===== src/rtl/io_arbiter.sv =====
// Arbitrates the CPU's byte-wide I/O port across four peripheral channels:
// posted writes are queued and drained in order, reads wait behind the queue.
module io_arbiter #(
  parameter int unsigned DEPTH   = 4,
  parameter int unsigned TIMEOUT = 255
) (
  input  logic        clk,
  input  logic        rst,
  input  logic [1:0]  io_sel,
  input  logic [7:0]  io_wdata,
  input  logic        io_output,
  input  logic        io_reading,
  output logic [7:0]  io_rdata,
  output logic        io_stall,
  output logic [3:0]  ch_valid,
  output logic        ch_we,
  output logic [7:0]  ch_wdata,
  input  logic [3:0]  ch_ready,
  input  logic [31:0] ch_rdata,
  output logic        err
);

  localparam int unsigned PW = $clog2(DEPTH);
  localparam int unsigned CW = $clog2(DEPTH + 1);
  localparam int unsigned WW = $clog2(TIMEOUT + 1);

  typedef struct packed {
    logic [1:0] sel;
    logic [7:0] data;
  } wr_entry_t;

  typedef enum logic [1:0] {
    R_IDLE,
    R_FLUSH,
    R_REQ,
    R_DONE
  } rstate_t;

  wr_entry_t         fifo [DEPTH];
  wr_entry_t         head_e;
  logic [PW-1:0]     head;
  logic [PW-1:0]     tail;
  logic [CW-1:0]     count;
  logic [WW-1:0]     wd;
  logic [WW-1:0]     wd_d;
  rstate_t           rstate;
  rstate_t           rstate_d;

  logic              full;
  logic              wr_act;
  logic              rd_act;
  logic              act_ready;
  logic              xfer_to;
  logic              push;
  logic              pop;

  assign head_e = fifo[head];
  assign full   = (count == CW'(DEPTH));

  // Active transfer selection: a read request owns the channel bus, otherwise the FIFO head drains.
  always_comb begin
    ch_valid  = 4'b0000;
    ch_we     = 1'b0;
    ch_wdata  = 8'h00;
    wr_act    = 1'b0;
    rd_act    = 1'b0;
    act_ready = 1'b0;
    if (rstate == R_REQ) begin
      rd_act    = 1'b1;
      ch_valid  = 4'b0001 << io_sel;
      act_ready = ch_ready[io_sel];
    end else if (count != CW'(0)) begin
      wr_act    = 1'b1;
      ch_valid  = 4'b0001 << head_e.sel;
      ch_we     = 1'b1;
      ch_wdata  = head_e.data;
      act_ready = ch_ready[head_e.sel];
    end
  end

  assign xfer_to = (wr_act | rd_act) & ~act_ready & (wd == WW'(TIMEOUT - 1));
  assign push    = io_output & ~full & (rstate == R_IDLE) & ~io_reading;
  assign pop     = wr_act & (act_ready | xfer_to);

  // Watchdog restarts on idle, completion or abandonment.
  always_comb begin
    wd_d = wd + WW'(1);
    if (!(wr_act | rd_act) || act_ready || xfer_to) begin
      wd_d = '0;
    end
  end

  always_comb begin
    rstate_d = rstate;
    case (rstate)
      R_IDLE: begin
        if (io_reading) begin
          rstate_d = (count != CW'(0)) ? R_FLUSH : R_REQ;
        end
      end
      R_FLUSH: begin
        if (count == CW'(0)) begin
          rstate_d = R_REQ;
        end
      end
      R_REQ: begin
        if (act_ready || xfer_to) begin
          rstate_d = R_DONE;
        end
      end
      R_DONE:  rstate_d = R_IDLE;
      default: rstate_d = R_IDLE;
    endcase
  end

  assign io_stall = (io_output & full)
                  | (io_reading & (rstate != R_DONE))
                  | (io_output & (rstate != R_IDLE));

  always_ff @(posedge clk or negedge rst) begin
    if (!rst) begin
      rstate   <= R_IDLE;
      head     <= '0;
      tail     <= '0;
      count    <= '0;
      wd       <= '0;
      io_rdata <= 8'h00;
      err      <= 1'b0;
    end else begin
      rstate <= rstate_d;
      wd     <= wd_d;
      if (push) begin
        tail <= tail + PW'(1);
      end
      if (pop) begin
        head <= head + PW'(1);
      end
      case ({push, pop})
        2'b10:   count <= count + CW'(1);
        2'b01:   count <= count - CW'(1);
        default: count <= count;
      endcase
      if (rd_act && act_ready) begin
        io_rdata <= ch_rdata[{io_sel, 3'b000} +: 8];
      end else if (rd_act && xfer_to) begin
        io_rdata <= 8'hFF;
      end
      if (xfer_to) begin
        err <= 1'b1;
      end
    end
  end

  // Payload storage carries no reset; validity is tracked by count.
  always_ff @(posedge clk) begin
    if (push) begin
      fifo[tail] <= '{sel: io_sel, data: io_wdata};
    end
  end

endmodule


===== config.mk =====
export PLATFORM = ihp-sg13g2
export DESIGN_NAME = io_arbiter
export DESIGN_NICKNAME = d
export VERILOG_FILES = /design/src/rtl/io_arbiter.sv
export SDC_FILE = /design/constraint.sdc
export NUM_CORES = 1
export LEC_CHECK = 0
export BUFFER_PORTS_ARGS = -buffer_cell sg13g2_buf_2
export CAP_MARGIN = 10
export CELL_PAD_IN_SITES_DETAIL_PLACEMENT = 0
export CELL_PAD_IN_SITES_GLOBAL_PLACEMENT = 1
export CORE_MARGIN = 20
export CORE_UTILIZATION = 30
export DETAILED_ROUTE_END_ITERATION = 7
export GPL_TIMING_DRIVEN = 0
export PLACE_DENSITY_LB_ADDON = 0.1
export SYNTH_ARGS = -nofsm -noshare
export SYNTH_HDL_FRONTEND = slang
export SYNTH_SLANG_ARGS = --single-unit
export TNS_END_PERCENT = 50

===== constraint.sdc =====
create_clock -name clk -period 1.3 [get_ports clk]
set_clock_uncertainty 0.05 [all_clocks]
set_input_delay 0.065 -clock clk [delete_from_list [all_inputs] [get_ports clk]]
set_output_delay 0.065 -clock clk [all_outputs]
set_load 0.02 [all_outputs]

==> flow_summary.ini, run 1 <==
[power]
cellInternalPower_w = 0.007747
power.density_nw_per_um2 = 1197
p_seq_frac = 0.419
power_switching_w = 0.002495
switching_share = 0.2436
power_w = 0.01024
vdd_drop_max_v = 0.01265
cellLeakagePower_nw = 736.0
pwr-share-comb = 0.324
pwr-share-clk = 0.257

[routing]
wl_metal4_um = 38
drc = 0
wl_per_cell_um = 28.48
wl_metal2_um = 6950
drt_wl_total_um = 12990
vias = 2447
via_per_inst = 5.366
drt_iter0_markers = 63
wl_metal3_um = 5998
dr.pass1.iters = 4
ant_nets = 0

[synthesis]
synth_top_cell_by_area = dfrbpq_1
netlist_instances = 269
synthDistinctLibCells = 29
synth_most_common_cell = dfrbpq_1
synth.top_cell.area_share = 0.5311
synth_compound_area_frac = 0.03964
synthSimpleGateAreaFrac = 0.1034
synth.area.top_cells = dfrbpq_1 53%, mux4_1 13%, mux2_1 12%, inv_1 1.7%, xor2_1 1.7%
synth_comb_area_leader = multiplexers
synthMuxAreaShare = 0.2537
ys_ff_latch = 66
synth_common_cells = 66 x dfrbpq_1, 41 x mux2_1, 21 x mux4_1
synth_xor_area_frac = 0.03100
yosysSeqAreaShare = 0.5311
synth_area_per_cell_um2 = 22.63
ys_warn_count = 1
ys_dominant_reg_cell = dfrbpq_1
syn_area_um2 = 6087

[layout]
final_nets = 494
antenna_cells = 0
drive_above_1_share = 0.2961
fin_util = 0.4427
syn_to_final_growth_pct = 40.60

[status]
violations = max-fanout violations, negative setup slack
outcome = finished, violations left

[grt]
grt_pass1_wl_um = 18990
grt_start_max_net_pins = 17
gr-usage-all-layers = 0.05248
antenna_found_initial = 0
grt_overflow = 0
grt_pass1_vias = 2685

[timing]
maxSlewHeadroom = 0.8884
rsz0062_at_grt = yes
max_freq_mhz = 735.5
fin_ws_ps = -59.56
setup_viol = 22
drv_fanout = 1
final-hold-violation-count = 0
period_needed_ps = 1360
finalCritPeriodShare = 1.046
worstMarginPinSlew_ps = 279.8
maxSlewViolCount = 0

[floorplanning]
start_util = 0.3148
core.rowCount = 36
die_y_um = 182.4
io_pins = 73
taps = 0
die-area_um2 = 33290
die_w_um = 182.4
core_um2 = 19330

[worst_setup_path]
cp_max_fo = 8
crit_chain = mux4_1 -> mux4_1 -> o21ai_1 -> nand3_1 -> buf_8 -> nor2_2
path_buf_inv = 1
cp.arrival_ps = 1480
start_kind = register
worstSetupEndpointType = register
r2r_slack_ps = -60
required_ps = 1420
critPathKind = register to register
cp_slowest_cell = mux4_1
crit_family = multiplexers
cp_slowest_stage_delay_ps = 280
path_common_cell = mux4_1

[clock_tree]
cts_root_buffer = buf_8
clk_pin_slew_ps = 30
clock_path_buffers = 2
numCtsBuffers = 17
clk_latency_ps = 290
htree_levels = 4
cts_tree = done
cts_sinks = 66

[place]
numPortBuffers = 70
gp_congestion = 0.5160
place_hpwl_um = 9707

[job]
maxCapViolations = 0

[worst_hold_path]
worst_hold_path_type = input pin to register
-- kinds of logic (layout without fill, tap and decap cells) --
kind of cell | count (synthesis) | in the layout
AOI/OAI and AO/OA | 25 | 25
xor gates and xnor gates | 13 | 13
buffers and inverters | 34 | 182
DFF | 66 | 66
muxes | 62 | 62
other | 1 | 40
and+or+nand+nor | 68 | 68
-- path summary, 6_finish.rpt --
check	depth (start not counted)	from	end
worst max-delay path	6	head[0]	wd[6]
worst min-delay path	5	io_reading	tail[1]
worst max register to register	6	head[0]	wd[6]
worst min register to register	1	err	err
max in group asynchronous	4	rst	wd[3]
min in group asynchronous	2	rst	io_rdata[7]
-- timing repair --
| item | 4_1_cts | 5_1_grt |
|---|---|---|
| gates cloned | 0 | 0 |
| setup buffers | 15 | 12 |
| setup endpoints to repair | 61 | 65 |
| pin swaps | 13 | 8 |
| hold buffers | 9 | 0 |
| endpoints found under the hold margin | 34 | 0 |
| resized for setup | 36 | 19 |
-- worst min-delay path: cells and delay by family --
kind	cells	cell delay, ps
buf+inv	1	60
compound gates	1	50
simple gates	3	140
-- sequential cells by signal, indices dropped and copies added, names as in the netlist --
register and flops:
count 3, rstate 2, wd 8, tail 2, head 2, fifo 40, io_rdata 8, err 1
-- layout by cell type, fill, tap and decap left out, drive strengths merged, types with 6 or more instances in the layout --
cell type | Yosys | layout
dfrbpq | 66 | 66
tiehi | 1 | 40
buf | 15 | 140
and2 | 11 | 11
a21oi | 12 | 12
xnor2 | 6 | 6
mux2 | 41 | 41
mux4 | 21 | 21
nand3 | 8 | 8
dlygate4sd3 | 0 | 9
nand2 | 12 | 12
xor2 | 7 | 7
inv | 19 | 33
o21ai | 11 | 11
nor2 | 21 | 21
-- power groups by stage --
stage,registers (W),logic [W],clock network (W)
3_3_place_gp,0.00428,0.00278,0
2_1_floorplan,0.00424,0.00197,0
3_5_place_dp,0.00429,0.00283,0
6_report,0.00429,0.00332,0.00263
5_1_grt,0.00436,0.00360,0.00277
4_1_cts,0.00430,0.00318,0.00269
-- routing by layer --
layer | part of all wire | GRT usage | vias to the layer above
Metal5 | 0 | 0 | -
Metal4 | 0.0029 | 0 | 0
Metal2 | 0.54 | 0.1249 | 1087
Metal3 | 0.46 | 0.08894 | 8
Metal1 | - | - | 1352
-- stage by stage --
step	instances	area [um^2]	hold WS [ps]	worst slack (ps)	setup TNS, ps
6_report	456	8559	47.56	-59.56	-680.3
5_1_grt	456	8559	42.95	-134.0	-2292
4_1_cts	446	8350	33.20	-85.66	-1525
3_5_place_dp	393	7114	228.7	-401.2	-15070
3_3_place_gp	378	7005	223.2	-299.9	-8409
2_1_floorplan	308	6370	112.0	-59.37	-239.1
-- area by class of cell --
type | count | area, um^2
Fill cell | 1152 | 10780
Sequential cell | 66 | 3246
Multi-Input combinational cell | 168 | 2625
Timing Repair Buffer | 119 | 1285
Clock buffer | 17 | 749.3
Tie cell | 40 | 290.3
Buffer | 13 | 179.6
Inverter | 19 | 107.1
Clock inverter | 14 | 76.20
Note: power is estimated with default switching activity, not from simulation.
==> run 2: changes to the inputs <==
--- a/config.mk
+++ b/config.mk
@@ -13,6 +13,7 @@
 export CORE_UTILIZATION = 30
 export DETAILED_ROUTE_END_ITERATION = 7
 export GPL_TIMING_DRIVEN = 0
+export MAX_ROUTING_LAYER = Metal4
 export PLACE_DENSITY_LB_ADDON = 0.1
 export SYNTH_ARGS = -nofsm -noshare
 export SYNTH_HDL_FRONTEND = slang
==> flow_summary.ini, run 2 (synthesis results as in run 1) <==
[timing]
finalCritPeriodShare = 1.047
final-hold-violation-count = 0
max_freq_mhz = 735.0
period_needed_ps = 1360
maxSlewHeadroom = 0.8889
fin_ws_ps = -60.47
rsz0062_at_grt = yes
maxSlewViolCount = 0
setup_viol = 22
drv_fanout = 1
worstMarginPinSlew_ps = 278.5

[routing]
wl_per_cell_um = 28.57
drc = 0
ant_nets = 0
drt_wl_total_um = 13030
dr.pass1.iters = 4
via_per_inst = 5.386
vias = 2456
drt_iter0_markers = 58

[clock_tree]
numCtsBuffers = 17
htree_levels = 4
cts_root_buffer = buf_8
clock_path_buffers = 2
cts_tree = done
clk_pin_slew_ps = 30
cts_sinks = 66
clk_latency_ps = 290

[worst_setup_path]
required_ps = 1420
start_kind = register
cp.arrival_ps = 1480
cp_max_fo = 8
worstSetupEndpointType = register
critPathKind = register to register

[place]
dp_slack_ps = -401.2
numPortBuffers = 70
gp_congestion = 0.6389
place_hpwl_um = 9707

[grt]
antenna_found_initial = 0
grt_pass1_vias = 2692
grt_overflow = 0
grt_pass1_wl_um = 19040
gr-usage-all-layers = 0.07301
grt_start_max_net_pins = 17
metal2_usage = 0.1253
busiest_layer = Metal2
grtUsagemetal4 = 0
use_metal3 = 0.08894

[power]
vdd_drop_max_v = 0.008209
power.density_nw_per_um2 = 1200
power_w = 0.01024
cellLeakagePower_nw = 736.6

[job]
maxCapViolations = 0

[layout]
final_nets = 494
drive_above_1_share = 0.2961
largest_register_ffs = 40
antenna_cells = 0
largest_registers = fifo (40), io_rdata (8), wd (8)
top_register = fifo
multiInputGateArea_um2 = 2625
seqCellArea_um2 = 3246
final_cell_mix = 78 x buf_2, 59 x dfrbpq_1, 41 x mux2_1, 40 x tiehi, 31 x inv_1
layout_commonest_cell = buf_2
syn_to_final_growth_pct = 40.24
fillerInstances = 1153

[floorplanning]
taps = 0
core_um2 = 19330
die_y_um = 182.4
core.rowCount = 36
start_util = 0.3148
die_w_um = 182.4
io_pins = 73
die-area_um2 = 33290

[status]
outcome = finished, violations left
violations = max-fanout violations, negative setup slack

[worst_hold_path]
worst_hold_path_type = input pin to register
[run 2: cell types whose count changed in the layout (fill, tap and decap cells not counted)]
| cell | previous run | this run |
|---|---|---|
| buf_16 | 19 | 18 |
| buf_8 | 10 | 11 |
[run 2: final cells by class]
cell class / instances / area share
inverter: 19 / 0.01254
buffer: 13 / 0.02104
tie: 40 / 0.03401
clock inverter: 14 / 0.008927
sequential: 66 / 0.3802
multi-input combinational: 168 / 0.3075
clock buffer: 17 / 0.08778
timing repair buffer: 119 / 0.1479
[run 2: critical path, stage by stage, from the launching register on]
cell and delay (ps):
dfrbpq_2 200, mux4_1 280, mux4_1 280, o21ai_1 120
nand3_1 140, buf_8 130, nor2_2 40
[run 2: worst paths after layout]
kind	cells past startpoint	start	end	slack, ps
setup / recovery	6	head[0]	wd[6]	-60
hold / removal	4	ch_rdata[19]	io_rdata[3]	50
setup reg to reg	6	head[0]	wd[6]	-60
hold reg to reg	1	err	err	230
max in group asynchronous	4	rst	wd[3]	520
min in group asynchronous	2	rst	io_rdata[7]	90
[run 2: power by group]
part	switching, W	total [W]	internal, W
registers	0.000344	0.00429	0.00395
clock network	0.000764	0.00263	0.00187
logic	0.00139	0.00332	0.00193
[run 2: stage by stage]
stage / util / instances / area [um^2] / hold slack, ps / setup TNS, ps
after CTS: 0.4319 / 446 / 8350 / 33.20 / -1525
after detailed placement: 0.3680 / 393 / 7114 / 228.7 / -15070
after global routing: 0.4415 / 456 / 8537 / 43.39 / -2416
after floorplan: - / 308 / 6370 / 112.0 / -239.1
after global placement: 0.3623 / 378 / 7005 / 223.2 / -8409
final: 0.4415 / 456 / 8537 / 48.42 / -726.6
[run 2: layer usage]
metal | part of all wire | wire length [um]
Metal3 | 0.45 | 5925
Metal4 | 0.0056 | 73
Metal5 | 0 | 0
Metal2 | 0.54 | 7030
[run 2: repair_timing]
item                       CTS  global route
hold buffers                 9             0
hold endpoints to repair    34             0
pin swaps                   13             8
resized for setup           36            18
setup endpoints to repair   61            65
setup buffers               15            12
==> run 3: changes to the inputs <==
--- a/config.mk
+++ b/config.mk
@@ -8,9 +8,10 @@
 export BUFFER_PORTS_ARGS = -buffer_cell sg13g2_buf_2
 export CAP_MARGIN = 10
 export CELL_PAD_IN_SITES_DETAIL_PLACEMENT = 0
-export CELL_PAD_IN_SITES_GLOBAL_PLACEMENT = 1
+export CELL_PAD_IN_SITES_GLOBAL_PLACEMENT = 2
 export CORE_MARGIN = 20
 export CORE_UTILIZATION = 30
+export CTS_BUF_LIST = sg13g2_buf_8
 export DETAILED_ROUTE_END_ITERATION = 7
 export GPL_TIMING_DRIVEN = 0
 export MAX_ROUTING_LAYER = Metal4
==> flow_summary.ini, run 3 (synthesis results as in run 1) <==
[worst_setup_path]
cp_slowest_cell = mux4_1
cp_slowest_stage_delay_ps = 300
path_common_cell = mux4_1
crit_chain = mux4_1 -> mux4_1 -> o21ai_1 -> nand3_1 -> buf_8 -> nor2_2
start_kind = register
worstSetupEndpointType = register
critPathKind = register to register
crit_start = head[0]
r2r-end = wd[3]
cp_max_fo = 8
path_buf_inv = 1
crit_family = multiplexers
cp.arrival_ps = 1460
crit-reg2reg-launch = head[0]
required_ps = 1350
r2r_slack_ps = -110
rr_worst_depth = 6

[job]
maxCapViolations = 0

[place]
gp_congestion = 0.6435
numPortBuffers = 70
place_hpwl_um = 10100
placed_area_um2 = 7114

[timing]
rsz0062_at_grt = yes
worstMarginPinSlew_ps = 274.9
drv_fanout = 1
fin_ws_ps = -108.6
max_freq_mhz = 709.9
final-hold-violation-count = 0
maxSlewHeadroom = 0.8904
finalCritPeriodShare = 1.084
period_needed_ps = 1409
maxSlewViolCount = 0
setup_viol = 17

[worst_hold_path]
holdCritStartpoint = io_reading
hold-path-cell-count = 3
worst_hold_path_type = input pin to register
hold-path-endpoint = rstate[0]

[grt]
grt_overflow = 0
grt_start_max_net_pins = 17
antenna_found_initial = 0
grt_pass1_wl_um = 19830
gr-usage-all-layers = 0.07562
grt_pass1_vias = 2715

[clock_tree]
cts_root_buffer = buf_8
htree_levels = 4
cts_tree = done
clock_path_buffers = 2
numCtsBuffers = 17
cts_sinks = 66
clk_pin_slew_ps = 30
clk_latency_ps = 220

[routing]
vias = 2470
via_per_inst = 5.429
dr.pass1.iters = 4
ant_nets = 0
wl_per_cell_um = 29.00
drt_wl_total_um = 13190
drc = 0
drt_iter0_markers = 65

[power]
pwr-share-clk = 0.175
p_seq_frac = 0.471
vdd_drop_max_v = 0.007819
cellLeakagePower_nw = 748.9
pwr-share-comb = 0.354
power_switching_w = 0.002348
switching_share = 0.2582
cellInternalPower_w = 0.006746
power.density_nw_per_um2 = 1109

[floorplanning]
die_w_um = 182.4
taps = 0
die-area_um2 = 33290
die_y_um = 182.4
start_util = 0.3148
core_um2 = 19330
core.rowCount = 36
io_pins = 73

[status]
violations = max-fanout violations, negative setup slack
outcome = finished, violations left

[layout]
largest_register_ffs = 40
fin_util = 0.4244
antenna_cells = 0
final_nets = 493
syn_to_final_growth_pct = 34.78
fin_area_um2 = 8205
drive_above_1_share = 0.2901
final_cell_mix = 74 x buf_2, 60 x dfrbpq_1, 41 x mux2_1, 40 x tiehi, 32 x inv_1
layout_commonest_cell = buf_2
top_register = fifo
largest_registers = fifo (40), io_rdata (8), wd (8)
-- run 3: changes by cell type in the layout (fill, tap and decap cells not counted), moves of 4 or more --
cell,change
buf_4,+5
buf_2,-4
buf_8,+14
buf_16,-15
-- run 3: timing repair --
action / CTS / global route
hold buffers: 6 / 2
endpoints found under the setup margin: 66 / 63
pin swaps: 12 / 7
hold endpoints to repair: 10 / 5
gates resized for setup: 42 / 12
setup buffers: 22 / 7
-- run 3: how the worst max path moves through the flow --
stage,depth (start not counted),slack (ps),endpoint
after floorplan,6,-60,count[1]
after global placement,6,-310,count[1]
after detailed placement,7,-490,count[1]
after CTS,6,-120,wd[2]
after global routing,6,-200,wd[4]
final,6,-110,wd[3]
-- run 3: routing by layer --
layer   track usage  vias up  wire, um
Metal1            -     1352         -
Metal5            -        -         0
Metal3      0.09070       17      6052
Metal4            0        0       118
Metal2       0.1316     1101      7022
-- run 3: metrics by stage --
step / hold WS, ps / setup slack, ps / std cells / TNS [ps] / power [W]
after global routing: 59.36 / -201.8 / 455 / -3450 / 0.009568
after CTS: 1.078 / -122.7 / 450 / -1340 / 0.009119
after floorplan: 112.0 / -59.37 / 308 / -239.1 / 0.006210
final: 49.91 / -108.6 / 455 / -1114 / 0.009095
after detailed placement: 227.4 / -493.1 / 393 / -17260 / 0.007141
after global placement: 224.9 / -312.3 / 378 / -9578 / 0.007075
-- run 3: cell type report --
| type | instances | area (um^2) |
|---|---|---|
| multi-input combinational | 168 | 2627 |
| fill | 1169 | 11130 |
| tie | 40 | 290.3 |
| clock inverter | 14 | 76.20 |
| sequential | 66 | 3244 |
| timing repair buffer | 118 | 1286 |
| buffer | 13 | 174.2 |
| clock buffer | 17 | 401.0 |
| inverter | 19 | 105.2 |
-- run 3: worst reg2reg max path, stage delays in order (launching register included) --
cell and delay [ps]:
dfrbpq_2 190, mux4_1 300, mux4_1 290, o21ai_1 140, nand3_1 150, buf_8 130, nor2_2 40
-- run 3: power groups by stage --
stage	Combinational [W]	Sequential (W)	Clock [W]
finish	0.00322	0.00428	0.00160
global route	0.00349	0.00435	0.00172
CTS	0.00320	0.00429	0.00163
detailed placement	0.00286	0.00428	0
global placement	0.00280	0.00428	0
floorplan	0.00197	0.00424	0
